**src/rtl/fetch_pkg.sv**
```systemverilog
// Shared types for the dual-issue fetch sequencer.
// FSM states, issue-count encodings and the held-redirect record.
package fetch_pkg;

  typedef enum logic [1:0] {
    BOOT   = 2'd0,
    DUAL   = 2'd1,
    SINGLE = 2'd2,
    IMWAIT = 2'd3
  } fetch_state_e;

  localparam logic [1:0] ISSUE_NONE = 2'd0;
  localparam logic [1:0] ISSUE_ONE  = 2'd1;
  localparam logic [1:0] ISSUE_TWO  = 2'd2;

  localparam logic SLOT1 = 1'b0;
  localparam logic SLOT2 = 1'b1;

  typedef struct packed {
    logic        valid;
    logic        slot;
    logic [31:0] addr;
  } redirect_t;

endpackage

```
**src/rtl/fetch_redirect_buf.sv**
```systemverilog
// Holds a redirect that arrives while instruction memory is stalled.
// A flush load beats a branch load; loads beat clear.
module fetch_redirect_buf
  import fetch_pkg::*;
(
  input  logic        CLK,
  input  logic        RESET,
  input  logic        i_ld_flush,
  input  logic [31:0] i_flush_addr,
  input  logic        i_ld_br,
  input  logic        i_br_slot,
  input  logic [31:0] i_br_addr,
  input  logic        i_clr,
  output redirect_t   o_pend
);

  redirect_t r_pend;

  always_ff @(posedge CLK or negedge RESET) begin
    if (!RESET) begin
      r_pend <= '0;
    end else if (i_ld_flush) begin
      r_pend <= '{valid: 1'b1, slot: SLOT1, addr: i_flush_addr};
    end else if (i_ld_br) begin
      r_pend <= '{valid: 1'b1, slot: i_br_slot, addr: i_br_addr};
    end else if (i_clr) begin
      r_pend <= '0;
    end
  end

  assign o_pend = r_pend;

endmodule

```
**src/rtl/if_fetch_ctrl.sv**
```systemverilog
// Dual-issue fetch sequencer: drives IF-stage controls from decode,
// branch, flush and IM readiness; replays stalled redirects.
module if_fetch_ctrl
  import fetch_pkg::*;
#(
  parameter int BOOT_CYCLES = 2,
  parameter int CNT_W       = 32
) (
  input  logic             CLK,
  input  logic             RESET,
  input  logic [1:0]       issue_cnt,
  input  logic             br_taken1,
  input  logic             br_taken2,
  input  logic [31:0]      br_target,
  input  logic             flush,
  input  logic [31:0]      flush_addr,
  input  logic             imem_ready,
  output logic             single_fetch,
  output logic             fetch_null1,
  output logic             no_new_fetch,
  output logic             freeze,
  output logic             taken_branch1,
  output logic             taken_branch2,
  output logic [31:0]      redirect_addr,
  output logic [CNT_W-1:0] fetch_cnt,
  output logic [CNT_W-1:0] bubble_cnt
);

  localparam int BW = $clog2(BOOT_CYCLES + 1);

  fetch_state_e     r_state;
  fetch_state_e     w_next;
  fetch_state_e     r_resume;
  logic [BW-1:0]    r_boot_cnt;
  logic [CNT_W-1:0] r_fetch_cnt;
  logic [CNT_W-1:0] r_bubble_cnt;

  redirect_t  w_pend;
  logic [1:0] w_issue;
  logic       w_br;
  logic       w_br_slot;
  logic       w_run;
  logic       w_wait;
  logic       w_stall;
  logic       w_do_fl;
  logic       w_do_br;
  logic       w_do_pd;
  logic       w_redir;
  logic       w_hold;
  logic       w_adv;
  logic       w_boot_done;
  logic [1:0] w_fetch_inc;

  assign w_issue   = (issue_cnt == 2'd3) ? ISSUE_TWO : issue_cnt;
  assign w_br      = br_taken1 | br_taken2;
  assign w_br_slot = br_taken1 ? SLOT1 : SLOT2;
  assign w_run     = (r_state == DUAL) | (r_state == SINGLE);
  assign w_wait    = (r_state == IMWAIT);
  assign w_stall   = (w_run | w_wait) & ~imem_ready;
  assign w_do_fl   = (w_run | w_wait) & imem_ready & flush;
  assign w_do_br   = (w_run | w_wait) & imem_ready & ~flush & w_br;
  assign w_do_pd   = w_wait & imem_ready & ~flush & ~w_br & w_pend.valid;
  assign w_redir   = w_do_fl | w_do_br | w_do_pd;
  assign w_hold    = w_run & imem_ready & ~flush & ~w_br
                   & (w_issue == ISSUE_NONE);
  assign w_adv     = w_run & imem_ready & ~flush & ~w_br
                   & (w_issue != ISSUE_NONE);

  assign w_boot_done = (r_boot_cnt == BW'(BOOT_CYCLES - 1));

  // Redirects seen while IM is stalled are parked, not driven.
  fetch_redirect_buf u_rbuf (
    .CLK          (CLK),
    .RESET        (RESET),
    .i_ld_flush   (w_stall & flush),
    .i_flush_addr (flush_addr),
    .i_ld_br      (w_stall & w_br),
    .i_br_slot    (w_br_slot),
    .i_br_addr    (br_target),
    .i_clr        (w_wait & imem_ready),
    .o_pend       (w_pend)
  );

  always_ff @(posedge CLK or negedge RESET) begin
    if (!RESET) begin
      r_state  <= BOOT;
      r_resume <= DUAL;
    end else begin
      r_state <= w_next;
      if (w_run & w_stall)
        r_resume <= r_state;
    end
  end

  always_comb begin
    w_next = r_state;
    unique case (r_state)
      BOOT: begin
        if (w_boot_done)
          w_next = DUAL;
      end
      IMWAIT: begin
        if (w_redir)
          w_next = DUAL;
        else if (imem_ready)
          w_next = r_resume;
      end
      default: begin
        if (w_stall)
          w_next = IMWAIT;
        else if (w_redir)
          w_next = DUAL;
        else if (w_adv)
          w_next = ((r_state == DUAL) && (w_issue == ISSUE_ONE))
                 ? SINGLE : DUAL;
      end
    endcase
  end

  always_comb begin
    single_fetch  = (r_state == SINGLE) & ~w_redir;
    fetch_null1   = 1'b0;
    no_new_fetch  = (r_state == BOOT) | w_hold;
    freeze        = w_stall;
    taken_branch1 = 1'b0;
    taken_branch2 = 1'b0;
    redirect_addr = '0;
    unique case (1'b1)
      w_do_fl: begin
        taken_branch1 = 1'b1;
        fetch_null1   = 1'b1;
        redirect_addr = flush_addr;
      end
      w_do_br: begin
        taken_branch1 = br_taken1;
        taken_branch2 = ~br_taken1;
        redirect_addr = br_target;
      end
      w_do_pd: begin
        taken_branch1 = (w_pend.slot == SLOT1);
        taken_branch2 = (w_pend.slot == SLOT2);
        redirect_addr = w_pend.addr;
      end
      default: ;
    endcase
  end

  always_comb begin
    w_fetch_inc = 2'd0;
    if (w_redir)
      w_fetch_inc = w_do_fl ? 2'd1 : 2'd2;
    else if (w_adv)
      w_fetch_inc = (r_state == SINGLE) ? 2'd1 : 2'd2;
  end

  always_ff @(posedge CLK or negedge RESET) begin
    if (!RESET) begin
      r_boot_cnt   <= '0;
      r_fetch_cnt  <= '0;
      r_bubble_cnt <= '0;
    end else begin
      if (r_state == BOOT)
        r_boot_cnt <= r_boot_cnt + BW'(1);
      r_fetch_cnt <= r_fetch_cnt + CNT_W'(w_fetch_inc);
      if (no_new_fetch | freeze)
        r_bubble_cnt <= r_bubble_cnt + CNT_W'(1);
    end
  end

  assign fetch_cnt  = r_fetch_cnt;
  assign bubble_cnt = r_bubble_cnt;

endmodule

```
**config.mk**
```make
export PLATFORM = ihp-sg13g2
export DESIGN_NAME = if_fetch_ctrl
export DESIGN_NICKNAME = d
export VERILOG_FILES = /design/src/rtl/fetch_pkg.sv /design/src/rtl/fetch_redirect_buf.sv /design/src/rtl/if_fetch_ctrl.sv
export SDC_FILE = /design/constraint.sdc
export NUM_CORES = 1
export LEC_CHECK = 0
export BUFFER_PORTS_ARGS = -buffer_cell sg13g2_buf_2
export CORE_ASPECT_RATIO = 0.9
export CORE_MARGIN = 30
export CORE_UTILIZATION = 40
export CTS_CLUSTER_SIZE = 7
export DETAILED_ROUTE_END_ITERATION = 8
export HOLD_SLACK_MARGIN = 0.02
export SLEW_MARGIN = 15
export SYNTH_ARGS = -nofsm -noshare
export SYNTH_HDL_FRONTEND = slang
export SYNTH_SLANG_ARGS = --single-unit
export TNS_END_PERCENT = 30
```
**constraint.sdc**
```tcl
create_clock -name CLK -period 1.9 [get_ports CLK]
set_input_delay 0.38 -clock CLK [delete_from_list [all_inputs] [get_ports CLK]]
set_output_delay 0.38 -clock CLK [all_outputs]
set_load 0.01 [all_outputs]
```
**ihp-sg13g2_excerpts/config.mk**
```make
# Some lines of ihp-sg13g2/config.mk
# The design's config.mk overrides what is set with ?=.
export DONT_USE_CELLS += \
sg13g2_lgcp_1 \
sg13g2_sighold \
sg13g2_slgcp_1 \
sg13g2_dfrbp_2
export IO_PLACER_V ?= Metal2
export IO_PLACER_H ?= Metal3
export MIN_ROUTING_LAYER    ?= Metal2
export MAX_ROUTING_LAYER    ?= Metal5
```
**ihp-sg13g2_excerpts/tech.lef**
```lef
# Some lines of ihp-sg13g2/lef/sg13g2_tech.lef
LAYER Metal2
  TYPE ROUTING ;
  DIRECTION VERTICAL ;
  PITCH 0.48 ;
  WIDTH 0.20 ;
END Metal2
LAYER Metal3
  TYPE ROUTING ;
  DIRECTION HORIZONTAL ;
  PITCH 0.42 ;
  WIDTH 0.20 ;
END Metal3
LAYER Metal4
  TYPE ROUTING ;
  DIRECTION VERTICAL ;
  PITCH 0.48 ;
  WIDTH 0.20 ;
END Metal4
LAYER Metal5
  TYPE ROUTING ;
  DIRECTION HORIZONTAL ;
  PITCH 0.42 ;
  WIDTH 0.20 ;
END Metal5
# Some lines of ihp-sg13g2/lef/sg13g2_stdcell.lef
SITE CoreSite
  CLASS CORE ;
  SIZE 0.48 BY 3.78 ;
END CoreSite
```
**ihp-sg13g2_excerpts/setRC.tcl**
```tcl
# Some lines of ihp-sg13g2/setRC.tcl
# Resistance in kohm and capacitance in pF, per um of wire. Final timing uses extracted values instead.
set_layer_rc -layer Metal2 -resistance 2.53519E-03 -capacitance 1.69121E-04
set_layer_rc -layer Metal3 -resistance 1.54329E-03 -capacitance 1.82832E-04
set_layer_rc -layer Metal4 -resistance 6.31424E-04 -capacitance 1.66454E-04
set_layer_rc -layer Metal5 -resistance 6.84051E-04 -capacitance 8.57431E-05
set_wire_rc -signal -resistance 2.07259E-03 -capacitance 1.73072E-04
set_wire_rc -clock -resistance 2.48603E-03 -capacitance 1.44812E-04
```
**ihp-sg13g2_excerpts/cells.lib**
```liberty
/* Excerpt of the cell library that the flow read, with its values unchanged. Cells: for some kinds
   of gate, the type with the most total area after synthesis of the first run. Some cells of the
   worst setup path after synthesis of the first run are included. Delay tables are given for some
   arcs of that path, cut to the rows and columns near its slews and loads. The other tables are
   samples, cut to their first index points. Everything else is left out. */
/* ihp-sg13g2/lib/sg13g2_stdcell_typ_1p20V_25C.lib */
library (sg13g2_stdcell_typ_1p20V_25C) {
  delay_model : table_lookup;
  capacitive_load_unit (1,pf);
  leakage_power_unit : "1pW";
  time_unit : "1ns";
  voltage_unit : "1V";
  input_threshold_pct_fall : 50;
  input_threshold_pct_rise : 50;
  nom_temperature : 25;
  nom_voltage : 1.2;
  output_threshold_pct_fall : 50;
  output_threshold_pct_rise : 50;
  slew_lower_threshold_pct_fall : 20;
  slew_lower_threshold_pct_rise : 20;
  slew_upper_threshold_pct_fall : 80;
  slew_upper_threshold_pct_rise : 80;
  operating_conditions (sg13g2_stdcell_typ_1p20V_25C) {
    process : 1;
    temperature : 25;
    voltage : 1.2;
  }
  power_lut_template (POWER_7x7ds1) {
    variable_1 : input_transition_time;
    variable_2 : total_output_net_capacitance;
  }
  lu_table_template (TIMING_DELAY_7x7ds1) {
    variable_1 : input_net_transition;
    variable_2 : total_output_net_capacitance;
  }
  power_lut_template (passive_POWER_7x1ds1) {
    variable_1 : input_transition_time;
  }
  cell (sg13g2_a22oi_1) {
    area : 10.8486;
    cell_leakage_power : 138.865;
    pin (Y) {
      direction : "output";
      function : "!((A1*A2)+(B1*B2))";
      internal_power () {
        related_pin : "B2";
        rise_power (POWER_7x7ds1) {
          index_1 ("0.0186, 0.0966, 0.174");
          index_2 ("0.001, 0.0234, 0.039");
          values ( \
            "0.00281697, 0.00308297, 0.00307013", \
            "0.0025287, 0.00283682, 0.00290259", \
            "0.00258575, 0.00281569, 0.0028064" \
          );
        }
      }
    }
    pin (A1) {
      direction : "input";
      capacitance : 0.00310361;
    }
    pin (A2) {
      direction : "input";
      capacitance : 0.00309569;
    }
    pin (B1) {
      direction : "input";
      capacitance : 0.00303787;
    }
    pin (B2) {
      direction : "input";
      capacitance : 0.00301539;
    }
  }
  cell (sg13g2_dfrbpq_1) {
    area : 48.9888;
    cell_leakage_power : 510.516;
    pin (Q) {
      direction : "output";
      function : "IQ";
    }
    pin (CLK) {
      direction : "input";
      capacitance : 0.00276968;
      internal_power () {
        rise_power (passive_POWER_7x1ds1) {
          index_1 ("0.0186, 0.0966, 0.174");
          values ( \
            "0.0110468, 0.0106605, 0.0106869" \
          );
        }
      }
    }
    pin (D) {
      direction : "input";
      capacitance : 0.00141962;
    }
    pin (RESET_B) {
      direction : "input";
      capacitance : 0.00508666;
    }
    ff (IQ,IQN) {
      clear : "RESET_B'";
      clocked_on : "CLK";
      next_state : "D";
    }
  }
  cell (sg13g2_inv_1) {
    area : 5.4432;
    pin (Y) {
      direction : "output";
      function : "!(A)";
      timing () {
        related_pin : "A";
        timing_sense : negative_unate;
        timing_type : combinational;
        cell_fall (TIMING_DELAY_7x7ds1) {
          index_1 ("0.0966, 0.174, 0.3294");
          index_2 ("0.001, 0.0234");
          values ( \
            "0.0396842, 0.11785", \
            "0.0504068, 0.151895", \
            "0.0639681, 0.20284" \
          );
        }
      }
    }
    pin (A) {
      direction : "input";
      capacitance : 0.00286745;
    }
  }
  cell (sg13g2_nand2_1) {
    area : 7.2576;
    cell_leakage_power : 81.2456;
    pin (Y) {
      direction : "output";
      function : "!(A*B)";
    }
    pin (A) {
      direction : "input";
      capacitance : 0.00288593;
    }
    pin (B) {
      direction : "input";
      capacitance : 0.00297812;
    }
  }
  cell (sg13g2_nand2b_1) {
    area : 9.072;
    pin (Y) {
      direction : "output";
      function : "!(!A_N*B)";
      timing () {
        related_pin : "A_N";
        timing_sense : positive_unate;
        timing_type : combinational;
        cell_fall (TIMING_DELAY_7x7ds1) {
          index_1 ("0.0186, 0.0966, 0.174");
          index_2 ("0.001, 0.0234, 0.039");
          values ( \
            "0.0626503, 0.158686, 0.222765", \
            "0.0948581, 0.191487, 0.25572", \
            "0.11484, 0.211766, 0.276001" \
          );
        }
      }
    }
    pin (A_N) {
      direction : "input";
      capacitance : 0.00224218;
    }
    pin (B) {
      direction : "input";
      capacitance : 0.00302537;
    }
  }
  cell (sg13g2_nor3_1) {
    area : 9.072;
    pin (Y) {
      direction : "output";
      function : "!(A+B+C)";
      timing () {
        related_pin : "B";
        timing_sense : negative_unate;
        timing_type : combinational;
        cell_rise (TIMING_DELAY_7x7ds1) {
          index_1 ("0.0186, 0.0966");
          index_2 ("0.001, 0.0234, 0.039");
          values ( \
            "0.0713288, 0.270165, 0.406929", \
            "0.0964829, 0.298894, 0.436026" \
          );
        }
      }
    }
    pin (A) {
      direction : "input";
      capacitance : 0.00301098;
    }
    pin (B) {
      direction : "input";
      capacitance : 0.00302226;
    }
    pin (C) {
      direction : "input";
      capacitance : 0.00289876;
    }
  }
  cell (sg13g2_o21ai_1) {
    area : 9.072;
    cell_leakage_power : 126.64;
    pin (Y) {
      direction : "output";
      function : "!((A1+A2)*B1)";
      timing () {
        related_pin : "A2";
        timing_sense : negative_unate;
        timing_type : combinational;
        cell_rise (TIMING_DELAY_7x7ds1) {
          index_1 ("0.0186, 0.0966");
          index_2 ("0.001, 0.0234");
          values ( \
            "0.0584838, 0.216364", \
            "0.0878974, 0.251992" \
          );
        }
      }
    }
    pin (A1) {
      direction : "input";
      capacitance : 0.00337155;
    }
    pin (A2) {
      direction : "input";
      capacitance : 0.0033406;
    }
    pin (B1) {
      direction : "input";
      capacitance : 0.00320963;
    }
  }
  cell (sg13g2_xor2_1) {
    area : 14.5152;
    cell_leakage_power : 184.817;
    pin (X) {
      direction : "output";
      function : "(A^B)";
    }
    pin (A) {
      direction : "input";
      capacitance : 0.00574527;
    }
    pin (B) {
      direction : "input";
      capacitance : 0.00513561;
    }
  }
}
```
Use of the excerpt's cells after synthesis of the first run
cells by type
  cell                           number  total area (µm²)
  dfrbpq_1                       104     5094.8
  a22oi_1                        67      726.9
  xor2_1                         43      624.2
  nand2_1                        85      616.9
  o21ai_1                        48      435.5
  inv_1                          49      266.7
  nor3_1                         16      145.2
  nand2b_1                       2       18.1
  types not in the excerpt (24)  214     2190.0
  all cells                      628     10118.2

Worst setup path after synthesis of the first run, arc by arc
Ideal clock, no wire load.

launch
  path type = input port to output port
  arrival at the input port = 0.3800 ns

arcs
  cell      pins      transitions   input transition (ns)  output load (pF)  arc delay (ns)  arrival at the output (ns)
  buf_2     A to X    fall to fall  0.0000                 0.0225            0.0812          0.4612
  nand2b_1  A_N to Y  fall to fall  0.0464                 0.0089            0.1079          0.5691
  nor3_1    B to Y    fall to rise  0.0671                 0.0023            0.0986          0.6677
  buf_1     A to X    rise to rise  0.0743                 0.0196            0.1283          0.7960
  buf_1     A to X    rise to rise  0.0891                 0.0314            0.1684          0.9644
  inv_1     A to Y    rise to fall  0.1362                 0.0032            0.0538          1.0182
  o21ai_1   A2 to Y   fall to rise  0.0372                 0.0100            0.1295          1.1477

end of the path
  arrival = 1.1477 ns
  required time = 1.5200 ns
  slack = 0.3723 ns

==> results of run 1 <==
## final cells by class
class                   instances  area, sq um
clock buffers                  17          749
fillers                      1416        11900
clock inverters                 8         43.5
inverters                      49          269
flip-flops and latches        104         5100
multi-input cells             428         4370
repair buffers                259         2240
## repair_timing
action,in CTS,in global routing
pin swaps,0,1
resized for setup,2,3
setup endpoints to repair,7,31
endpoints found under the hold margin,0,0
setup buffers,0,5
## state kept, by name (all words and copies together), names as in the netlist
| signal | flops |
|---|---|
| r_resume | 2 |
| u_rbuf.o_pend | 34 |
| bubble_cnt | 32 |
| r_state | 2 |
| fetch_cnt | 32 |
| r_boot_cnt | 2 |
## logic make-up after synthesis
family	count (synthesis)	synth area share, %
buffers and inverters	96	6.71
flip-flops	104	50.4
AND/OR/NAND/NOR	209	18.5
multiplexers	1	0.179
AO/OA/AOI/OAI	154	15.1
XOR/XNOR	64	9.18
## per-stage QoR
| stage | hold WS [ns] | cell area, sq um | cells | setup slack [ns] | total power, uW |
|---|---|---|---|---|---|
| after floorplan | 0.260 | 10100 | 628 | 0.372 | 3770 |
| after global placement | 0.270 | 11900 | 835 | 0.112 | 4140 |
| after detailed placement | 0.272 | 11900 | 835 | 0.108 | 4160 |
| after CTS | 0.224 | 12700 | 860 | 0.00762 | 6080 |
| after global routing | 0.210 | 12800 | 865 | 0.0104 | 6250 |
| final | 0.241 | 12800 | 865 | 0.130 | 6030 |
## Yosys cell counts, drive strengths merged
| master | instances |
|---|---|
| mux2 | 1 |
| nand4 | 30 |
| xnor2 | 21 |
| a21o | 1 |
| dfrbpq | 104 |
| nand2b | 2 |
| and4 | 2 |
| or3 | 2 |
| and3 | 3 |
| o21ai | 48 |
| and2 | 13 |
| nor4 | 12 |
| inv | 49 |
| nand2 | 85 |
| buf | 47 |
| a22oi | 67 |
| nor3 | 17 |
| a21oi | 38 |
| nor2 | 11 |
| nand3b | 2 |
| or2 | 2 |
| xor2 | 43 |
| nand3 | 24 |
| nor2b | 4 |
## path summary, 6_finish.rpt
check                                      startpoint                             to  slack [ns]
max reg2reg                    r_state[0]$_DFFE_PN0P_     bubble_cnt[19]$_DFFE_PN0P_        0.33
min                                      issue_cnt[1]         r_state[1]$_DFFE_PN0P_        0.24
max                            r_state[1]$_DFFE_PN0P_               redirect_addr[2]        0.13
min in group asynchronous                       RESET        r_resume[1]$_DFFE_PN0P_        0.44
max in group asynchronous                       RESET  u_rbuf.o_pend[20]$_DFFE_PN0P_        1.01
min reg2reg                bubble_cnt[31]$_DFFE_PN0P_     bubble_cnt[31]$_DFFE_PN0P_        0.27
## metal layers
layer | vias up | share of wire, %
Metal1 | 2737 | -
Metal2 | 2429 | 54
Metal3 | 93 | 45
Metal4 | 0 | 1.8
Metal5 | - | 0
## worst max-delay path, stage by stage, from the launching register on
cell	delay, ns
dfrbpq_2	0.22
o21ai_1	0.19
nor2_2	0.11
buf_2	0.14
buf_2	0.13
a22oi_1	0.10
o21ai_1	0.08
buf_2	0.10
## power groups by stage
| stage | clock [uW] | sequential (uW) | combinational [uW] |
|---|---|---|---|
| 6_report | 1900 | 3420 | 717 |
| 5_1_grt | 2020 | 3440 | 791 |
| 4_1_cts | 1940 | 3410 | 724 |
| 3_5_place_dp | 0 | 3440 | 721 |
| 3_3_place_gp | 0 | 3430 | 705 |
| 2_1_floorplan | 0 | 3410 | 356 |
==> summary.md, run 1 <==
| Metric | Value |
|---|---|
| Actual slew at the worst max-slew pin | `0.500 ns` |
| Core Area | `24600 sq um` |
| Max-fanout violation count | `1` |
| CTS root buf | `buf_8` |
| WL/cell | `28.6 um` |
| Cell taking the most area after synthesis | `dfrbpq_1` |
| Placer Congestion | `0.577` |
| Sequential-to-total area share from yosys stat | `50.4%` |
| Seq pwr share | `56.7%` |
| Synth unique cells | `32` |
| Share of the synthesized area in the top cell type | `50.4%` |
| Warnings from Yosys | `1` |
| Yosys reg bits | `104` |
| Count of final setup violators | `0` |
| Clock skew | `0.00270 ns` |
| Pins over their slew limit | `0` |
| FMAX | `565 MHz` |
| Antenna Violating Nets Remaining | `0` |
| Latest clock arrival within the worst-skew pair | `0.30 ns` |
| Layer with the highest usage | `Metal2` |
| Vias post-DR | `5259` |
| Startpoint class of the critical path | `flop` |
| Vias per inst | `6.08` |
| Chip width | `228 um` |
| GR Overflow Total | `0` |
| Die area | `48000 sq um` |
| Hold Crit Class | `input pin to flop` |
| Metal4 Resource Use GR | `0%` |
| Post-Route Setup TNS | `0 ns` |
| N_taps | `0` |
| Clock group share of total power | `31.5%` |
| I/O pin count | `174` |
| Hold_buf cts | `0` |
| Initial Util | `41.1%` |
| WL Metal4 | `450 um` |
| Failing checks | `fanout limit` |
| DR iter-0 viols | `287` |
| Clock slew at reported path FFs | `0.03 ns` |
| First-pass GRT wire length | `37.2 mm` |
| Worst Path Max Fanout | `8` |
| Worst Path Required | `1.52 ns` |
| Number of buffers added on ports | `173` |
| Syn_nets | `700` |
| CP endpoint kind | `output pin` |
| Clock buffer depth | `2` |
| CTS tree | `built` |
| Pwr per Cell Area | `472 nW/um^2` |
| Crit share post-route | `93.2%` |
| GR Layer Usage Metal3 | `10.9%` |
| Maximum VDD drop | `4.71 mV` |
| Layout cell share with drive strength beyond 1 | `25.0%` |
| Cell Area, Synth | `10100 sq um` |
| WL Metal2 | `13.2 mm` |
| R2r worst-path depth | `7` |
| Final core utilization | `51.8%` |
| Average cell area after synthesis | `16.1 sq um` |
| Clock net sink count | `104` |
| P_leak | `0.816 uW` |
| Arr. time, crit path | `1.39 ns` |
| Synth Instances | `628` |
| Max-slew headroom | `80.0%` |
| Switching pwr | `1200 uW` |
| Outcome | `complete, but fails checks` |
| Post-DP HPWL | `20.4 mm` |
| Sw Share | `19.9%` |
| CTS Buf Count | `17` |
| Commonest non-fill, non-tap cell in the layout | `buf_2` |
| Overall Global Routing Usage | `6.77%` |
| Crit path kind | `flop to output pin` |
| Drt pass-1 iters | `7` |
| Unrepaired setup endpoints after global routing | `false` |
| Area growth, synth to finish | `26.2%` |
| Hold Fails Final Rpt | `0` |
| Final #Nets | `931` |
| # rows | `39` |
| Post-route minimum period | `1.77 ns` |
| MaxCap Viol Count | `0` |
| H-tree levels | `4` |
| Internal power | `4830 uW` |
| Chip Height | `211 um` |
| Grt Metal2 use | `16.8%` |
| N_diodes | `0` |
| Combinational power share | `11.9%` |
| Largest net degree at the start of global routing | `17` |
| Worst hold path cell count | `2` |
| Routed wl Metal3 | `11.0 mm` |
| Vias in the first global route | `5398` |
| Synth area leaders | `dfrbpq_1 (50%), a22oi_1 (7.2%), xor2_1 (6.2%)` |
| Initial antenna violation count | `0` |
| Most frequent cells in the layout | `buf_2 (184), dfrbpq_1 (103), nand2_1 (85)` |
| Post-route DRC | `0` |
| Detailed Route WL | `24.7 mm` |
(Power assumes the default switching activity.)
==> inputs of run 2 (changes only) <==
CELL_PAD_IN_SITES_DETAIL_PLACEMENT = 1   (was default)
CELL_PAD_IN_SITES_GLOBAL_PLACEMENT = 1   (was default)
PLACE_DENSITY_LB_ADDON = 0.1   (was default)
==> summary.md, run 2 (synthesis gave the netlist of run 1 again) <==
| Metric | Value |
|---|---|
| Post-route design area | `12800 sq um` |
| Vias post-DR | `5266` |
| Detailed Route WL | `26.6 mm` |
| Vias per inst | `6.14` |
| Worst Path Required | `1.52 ns` |
| Final #Nets | `924` |
| Most frequent cells in the layout | `buf_2 (188), dfrbpq_1 (103), nand2_1 (85)` |
| Post-DP HPWL | `21.9 mm` |
| Placed Area | `11900 sq um` |
| Crit path kind | `flop to output pin` |
| Clock buffer depth | `2` |
| Setup ws final | `0.129 ns` |
| Hold Fails Final Rpt | `0` |
| Crit share post-route | `93.2%` |
| Placer Congestion | `0.575` |
| Pre-CTS setup slack | `0.0625 ns` |
| CTS root buf | `buf_8` |
| FMAX | `565 MHz` |
| Drt pass-1 iters | `4` |
| Critical path's top delay family | `buffers and inverters` |
| Total power | `6050 uW` |
| Commonest non-fill, non-tap cell in the layout | `buf_2` |
| Latest clock arrival within the worst-skew pair | `0.30 ns` |
| Worst hold path cell count | `2` |
| Worst Path Max Fanout | `8` |
| Hold Crit Class | `input pin to flop` |
| Clock net sink count | `104` |
| Chip width | `228 um` |
| WL/cell | `31.0 um` |
| Seq pwr share | `56.4%` |
| P_leak | `0.739 uW` |
| Failing checks | `fanout limit` |
| Max-slew headroom | `79.6%` |
| Max reg flops | `34` |
| Largest net degree at the start of global routing | `17` |
| Worst hold slack | `0.258 ns` |
| Clock group share of total power | `31.7%` |
| Chip Height | `211 um` |
| MaxCap Viol Count | `0` |
| Post-route minimum period | `1.77 ns` |
| WL Metal4 | `337 um` |
| Critical Path Slowest Stage Cell | `dfrbpq_1` |
| FILL cells | `1696` |
| Unrepaired setup endpoints after global routing | `false` |
| Initial Util | `41.1%` |
| GR Overflow Total | `0` |
| Layout cell share with drive strength beyond 1 | `26.0%` |
| N_diodes | `0` |
| Startpoint class of the critical path | `flop` |
| Post-Route Setup TNS | `0 ns` |
| Max-fanout violation count | `1` |
| Overall Global Routing Usage | `7.24%` |
| Actual slew at the worst max-slew pin | `0.512 ns` |
| Clock slew at reported path FFs | `0.03 ns` |
| Maximum VDD drop | `5.35 mV` |
| Pwr per Cell Area | `474 nW/um^2` |
| Vias in the first global route | `5700` |
| Initial antenna violation count | `0` |
| Arr. time, crit path | `1.39 ns` |
| Count of final setup violators | `0` |
| Outcome | `complete, but fails checks` |
| H-tree levels | `4` |
| Antenna Violating Nets Remaining | `0` |
| Post-route DRC | `0` |
| WP buf/inv | `3` |
| Hold_buf cts | `0` |
| # rows | `39` |
| Slowest Stage Delay on Critical Path | `0.24 ns` |
| Routed wl Metal3 | `12.1 mm` |
| Combinational power share | `11.9%` |
| CP Cell Sequence | `o21ai_1, nor2_2, buf_1, buf_1, a22oi_1, o21ai_1, buf_2` |
| Pins over their slew limit | `0` |
| CP endpoint kind | `output pin` |
| I/O pin count | `174` |
| Switching pwr | `1220 uW` |
| CTS tree | `built` |
| DR iter-0 viols | `341` |
| Area growth, synth to finish | `26.3%` |
| Core Area | `24600 sq um` |
| N_taps | `0` |
| R2r worst-path depth | `9` |
| WL Metal2 | `14.1 mm` |
| Clock skew | `0.00643 ns` |
| Die area | `48000 sq um` |
| Number of buffers added on ports | `173` |
| CP Depth | `7` |
| Internal power | `4840 uW` |
| Sw Share | `20.1%` |
| First-pass GRT wire length | `39.9 mm` |
| CTS Buf Count | `17` |
## run 2: power by group through the flow
stage	Combinational [uW]	Sequential, uW	Clock (uW)
finish	722	3410	1920
global route	805	3440	2040
CTS	742	3410	1960
detailed placement	733	3440	0
global placement	712	3430	0
floorplan	356	3410	0
## run 2: routing by layer
metal / track usage (%) / part of all wire (%) / up-vias
Metal2: 17.9 / 53 / 2474
Metal5: 0 / 0.015 / -
Metal1: - / - / 2728
Metal4: 0 / 1.3 / 2
Metal3: 11.7 / 46 / 62
## run 2: metrics by stage
step                std cells  utilization [%]
floorplan                 628                -
global placement          831             48.5
detailed placement        831             48.5
CTS                       857             51.8
global route              858             51.9
finish                    858             51.9
## run 2: cell type report
cell class	instances	area (sq um)	area share, %
Sequential cell	104	5100	39.9
Clock buffer	17	749	5.86
Clock inverter	8	43.5	0.341
Timing Repair Buffer	252	2260	17.7
Multi-Input combinational cell	428	4370	34.2
Inverter	49	267	2.09
## run 2: worst paths after layout
kind	start	end	slack, ns
worst max-delay path	r_state[0]$_DFFE_PN0P_	redirect_addr[28]	0.13
max in group asynchronous	RESET	fetch_cnt[15]$_DFF_PN0_	1.03
min in group asynchronous	RESET	bubble_cnt[27]$_DFFE_PN0P_	0.34
worst min-delay path	issue_cnt[1]	r_state[1]$_DFFE_PN0P_	0.26
worst max register to register	r_state[0]$_DFFE_PN0P_	fetch_cnt[21]$_DFF_PN0_	0.25
worst min register to register	bubble_cnt[31]$_DFFE_PN0P_	bubble_cnt[31]$_DFFE_PN0P_	0.28
## run 2: repair_timing
action                     4_1_cts  5_1_grt
setup endpoints to repair       27       17
pin swaps                        1        1
hold endpoints to repair         0        0
setup buffers                    1        1
resized for setup                3        3
==> inputs of run 3 (changes only) <==
CTS_BUF_LIST = sg13g2_buf_16   (was default)
RECOVER_POWER = 25   (was default)
==> summary.md, run 3 (synthesis gave the netlist of run 1 again) <==
| Metric | Value |
|---|---|
| Outcome | `complete, but fails checks` |
| Failing checks | `fanout limit` |
| Post-DP HPWL | `21.9 mm` |
| Slowest Stage Delay on Critical Path | `0.24 ns` |
| GR Overflow Total | `0` |
| Post-route minimum period | `1.77 ns` |
| Actual slew at the worst max-slew pin | `0.505 ns` |
| Antenna Violating Nets Remaining | `0` |
| Total power | `6080 uW` |
| Crit path kind | `flop to output pin` |
| Area growth, synth to finish | `26.1%` |
| Initial Util | `41.1%` |
| WP buf/inv | `4` |
| MaxCap Viol Count | `0` |
| Core Area | `24600 sq um` |
| DR iter-0 viols | `307` |
| Hold Crit Class | `flop to flop` |
| I/O pin count | `174` |
| Pwr per Cell Area | `477 nW/um^2` |
| H-tree levels | `4` |
| Clock buffer depth | `2` |
| CTS root buf | `buf_16` |
| Crit share post-route | `93.1%` |
| Critical path's top delay family | `buffers and inverters` |
| Critical Path Slowest Stage Cell | `dfrbpq_1` |
| Detailed Route WL | `26.6 mm` |
| Final #Nets | `923` |
| First-pass GRT wire length | `39.9 mm` |
| Vias post-DR | `5247` |
| Post-route DRC | `0` |
| Count of final setup violators | `0` |
| Drt pass-1 iters | `4` |
| Hold_buf cts | `0` |
| Largest net degree at the start of global routing | `17` |
| Clock slew at reported path FFs | `0.02 ns` |
| Max-slew headroom | `79.9%` |
| Overall Global Routing Usage | `7.25%` |
| Clock net sink count | `104` |
| Max-fanout violation count | `1` |
| N_diodes | `0` |
| Initial antenna violation count | `0` |
| WL/cell | `31.0 um` |
| P_leak | `0.739 uW` |
| Chip Height | `211 um` |
| Hold Fails Final Rpt | `0` |
| Latest clock arrival within the worst-skew pair | `0.22 ns` |
| # rows | `39` |
| Layout cell share with drive strength beyond 1 | `24.7%` |
| Number of buffers added on ports | `173` |
| Pins over their slew limit | `0` |
| Arr. time, crit path | `1.39 ns` |
| Vias per inst | `6.12` |
| Die area | `48000 sq um` |
| N_taps | `0` |
| Unrepaired setup endpoints after global routing | `false` |
| Commonest non-fill, non-tap cell in the layout | `buf_2` |
| CP Cell Sequence | `o21ai_1, nor3_1, inv_1, buf_2, buf_1, o21ai_1, buf_2` |
| CTS Buf Count | `17` |
| Most frequent cells in the layout | `buf_2 (179), dfrbpq_1 (103), nand2_1 (85)` |
| Vias in the first global route | `5697` |
| CP endpoint kind | `output pin` |
| Max reg flops | `34` |
| CTS tree | `built` |
| Maximum VDD drop | `4.60 mV` |
| Clock skew | `0.00693 ns` |
| Post-Route Setup TNS | `0 ns` |
| Chip width | `228 um` |
| Worst Path Required | `1.52 ns` |
| Placer Congestion | `0.575` |
| FMAX | `566 MHz` |
| Worst Path Max Fanout | `8` |
| Startpoint class of the critical path | `flop` |
-- run 3: path summary, 6_finish.rpt --
path | start | to | slack [ns] | cells past startpoint
max in group asynchronous | RESET | u_rbuf.o_pend[22]$_DFFE_PN0P_ | 0.83 | 3
hold / removal | bubble_cnt[31]$_DFFE_PN0P_ | bubble_cnt[31]$_DFFE_PN0P_ | 0.28 | 1
min in group asynchronous | RESET | bubble_cnt[27]$_DFFE_PN0P_ | 0.52 | 1
setup / recovery | r_state[0]$_DFFE_PN0P_ | redirect_addr[10] | 0.13 | 7
setup reg to reg | r_state[0]$_DFFE_PN0P_ | bubble_cnt[9]$_DFFE_PN0P_ | 0.27 | 7
hold reg to reg | bubble_cnt[31]$_DFFE_PN0P_ | bubble_cnt[31]$_DFFE_PN0P_ | 0.28 | 1
-- run 3: timing repair --
action,in CTS,in global routing
setup buffers,0,1
gates resized for setup,1,2
pin swaps,0,1
endpoints found under the setup margin,6,18
-- run 3: cell type report --
class                           count  area [sq um]
Sequential cell                   104          5100
Clock buffer                       17           771
Timing Repair Buffer              251          2230
Multi-Input combinational cell    428          4350
Fill cell                        1700         11900
Inverter                           49           267
Clock inverter                      8          43.5
-- run 3: worst reg2reg max path: stages, from the launching register on --
cell and delay, ns:
dfrbpq_1 0.24, buf_1 0.14, xor2_1 0.12, nand4_1 0.22
a21oi_1 0.30, buf_2 0.20, nand4_1 0.16, xnor2_1 0.13
-- run 3: power breakdown --
part,total [uW],switching (uW),internal (uW)
registers,3420,169,3250
logic,717,400,317
clock network,1950,647,1300
-- run 3: metrics by stage --
stage	utilization (%)	std cells	setup WS (ns)	hold WS, ns	cell area (sq um)
floorplan	-	628	0.372	0.260	10100
global placement	48.5	831	0.132	0.266	11900
detailed placement	48.5	831	0.0625	0.277	11900
CTS	51.8	856	0.00875	0.283	12800
global route	51.8	857	0.0250	0.295	12800
finish	51.8	857	0.132	0.277	12800
-- run 3: layer usage --
layer | GRT usage [%] | routed length, um
Metal4 | 0 | 265
Metal5 | 0 | 4
Metal3 | 11.7 | 12100
Metal2 | 17.9 | 14200
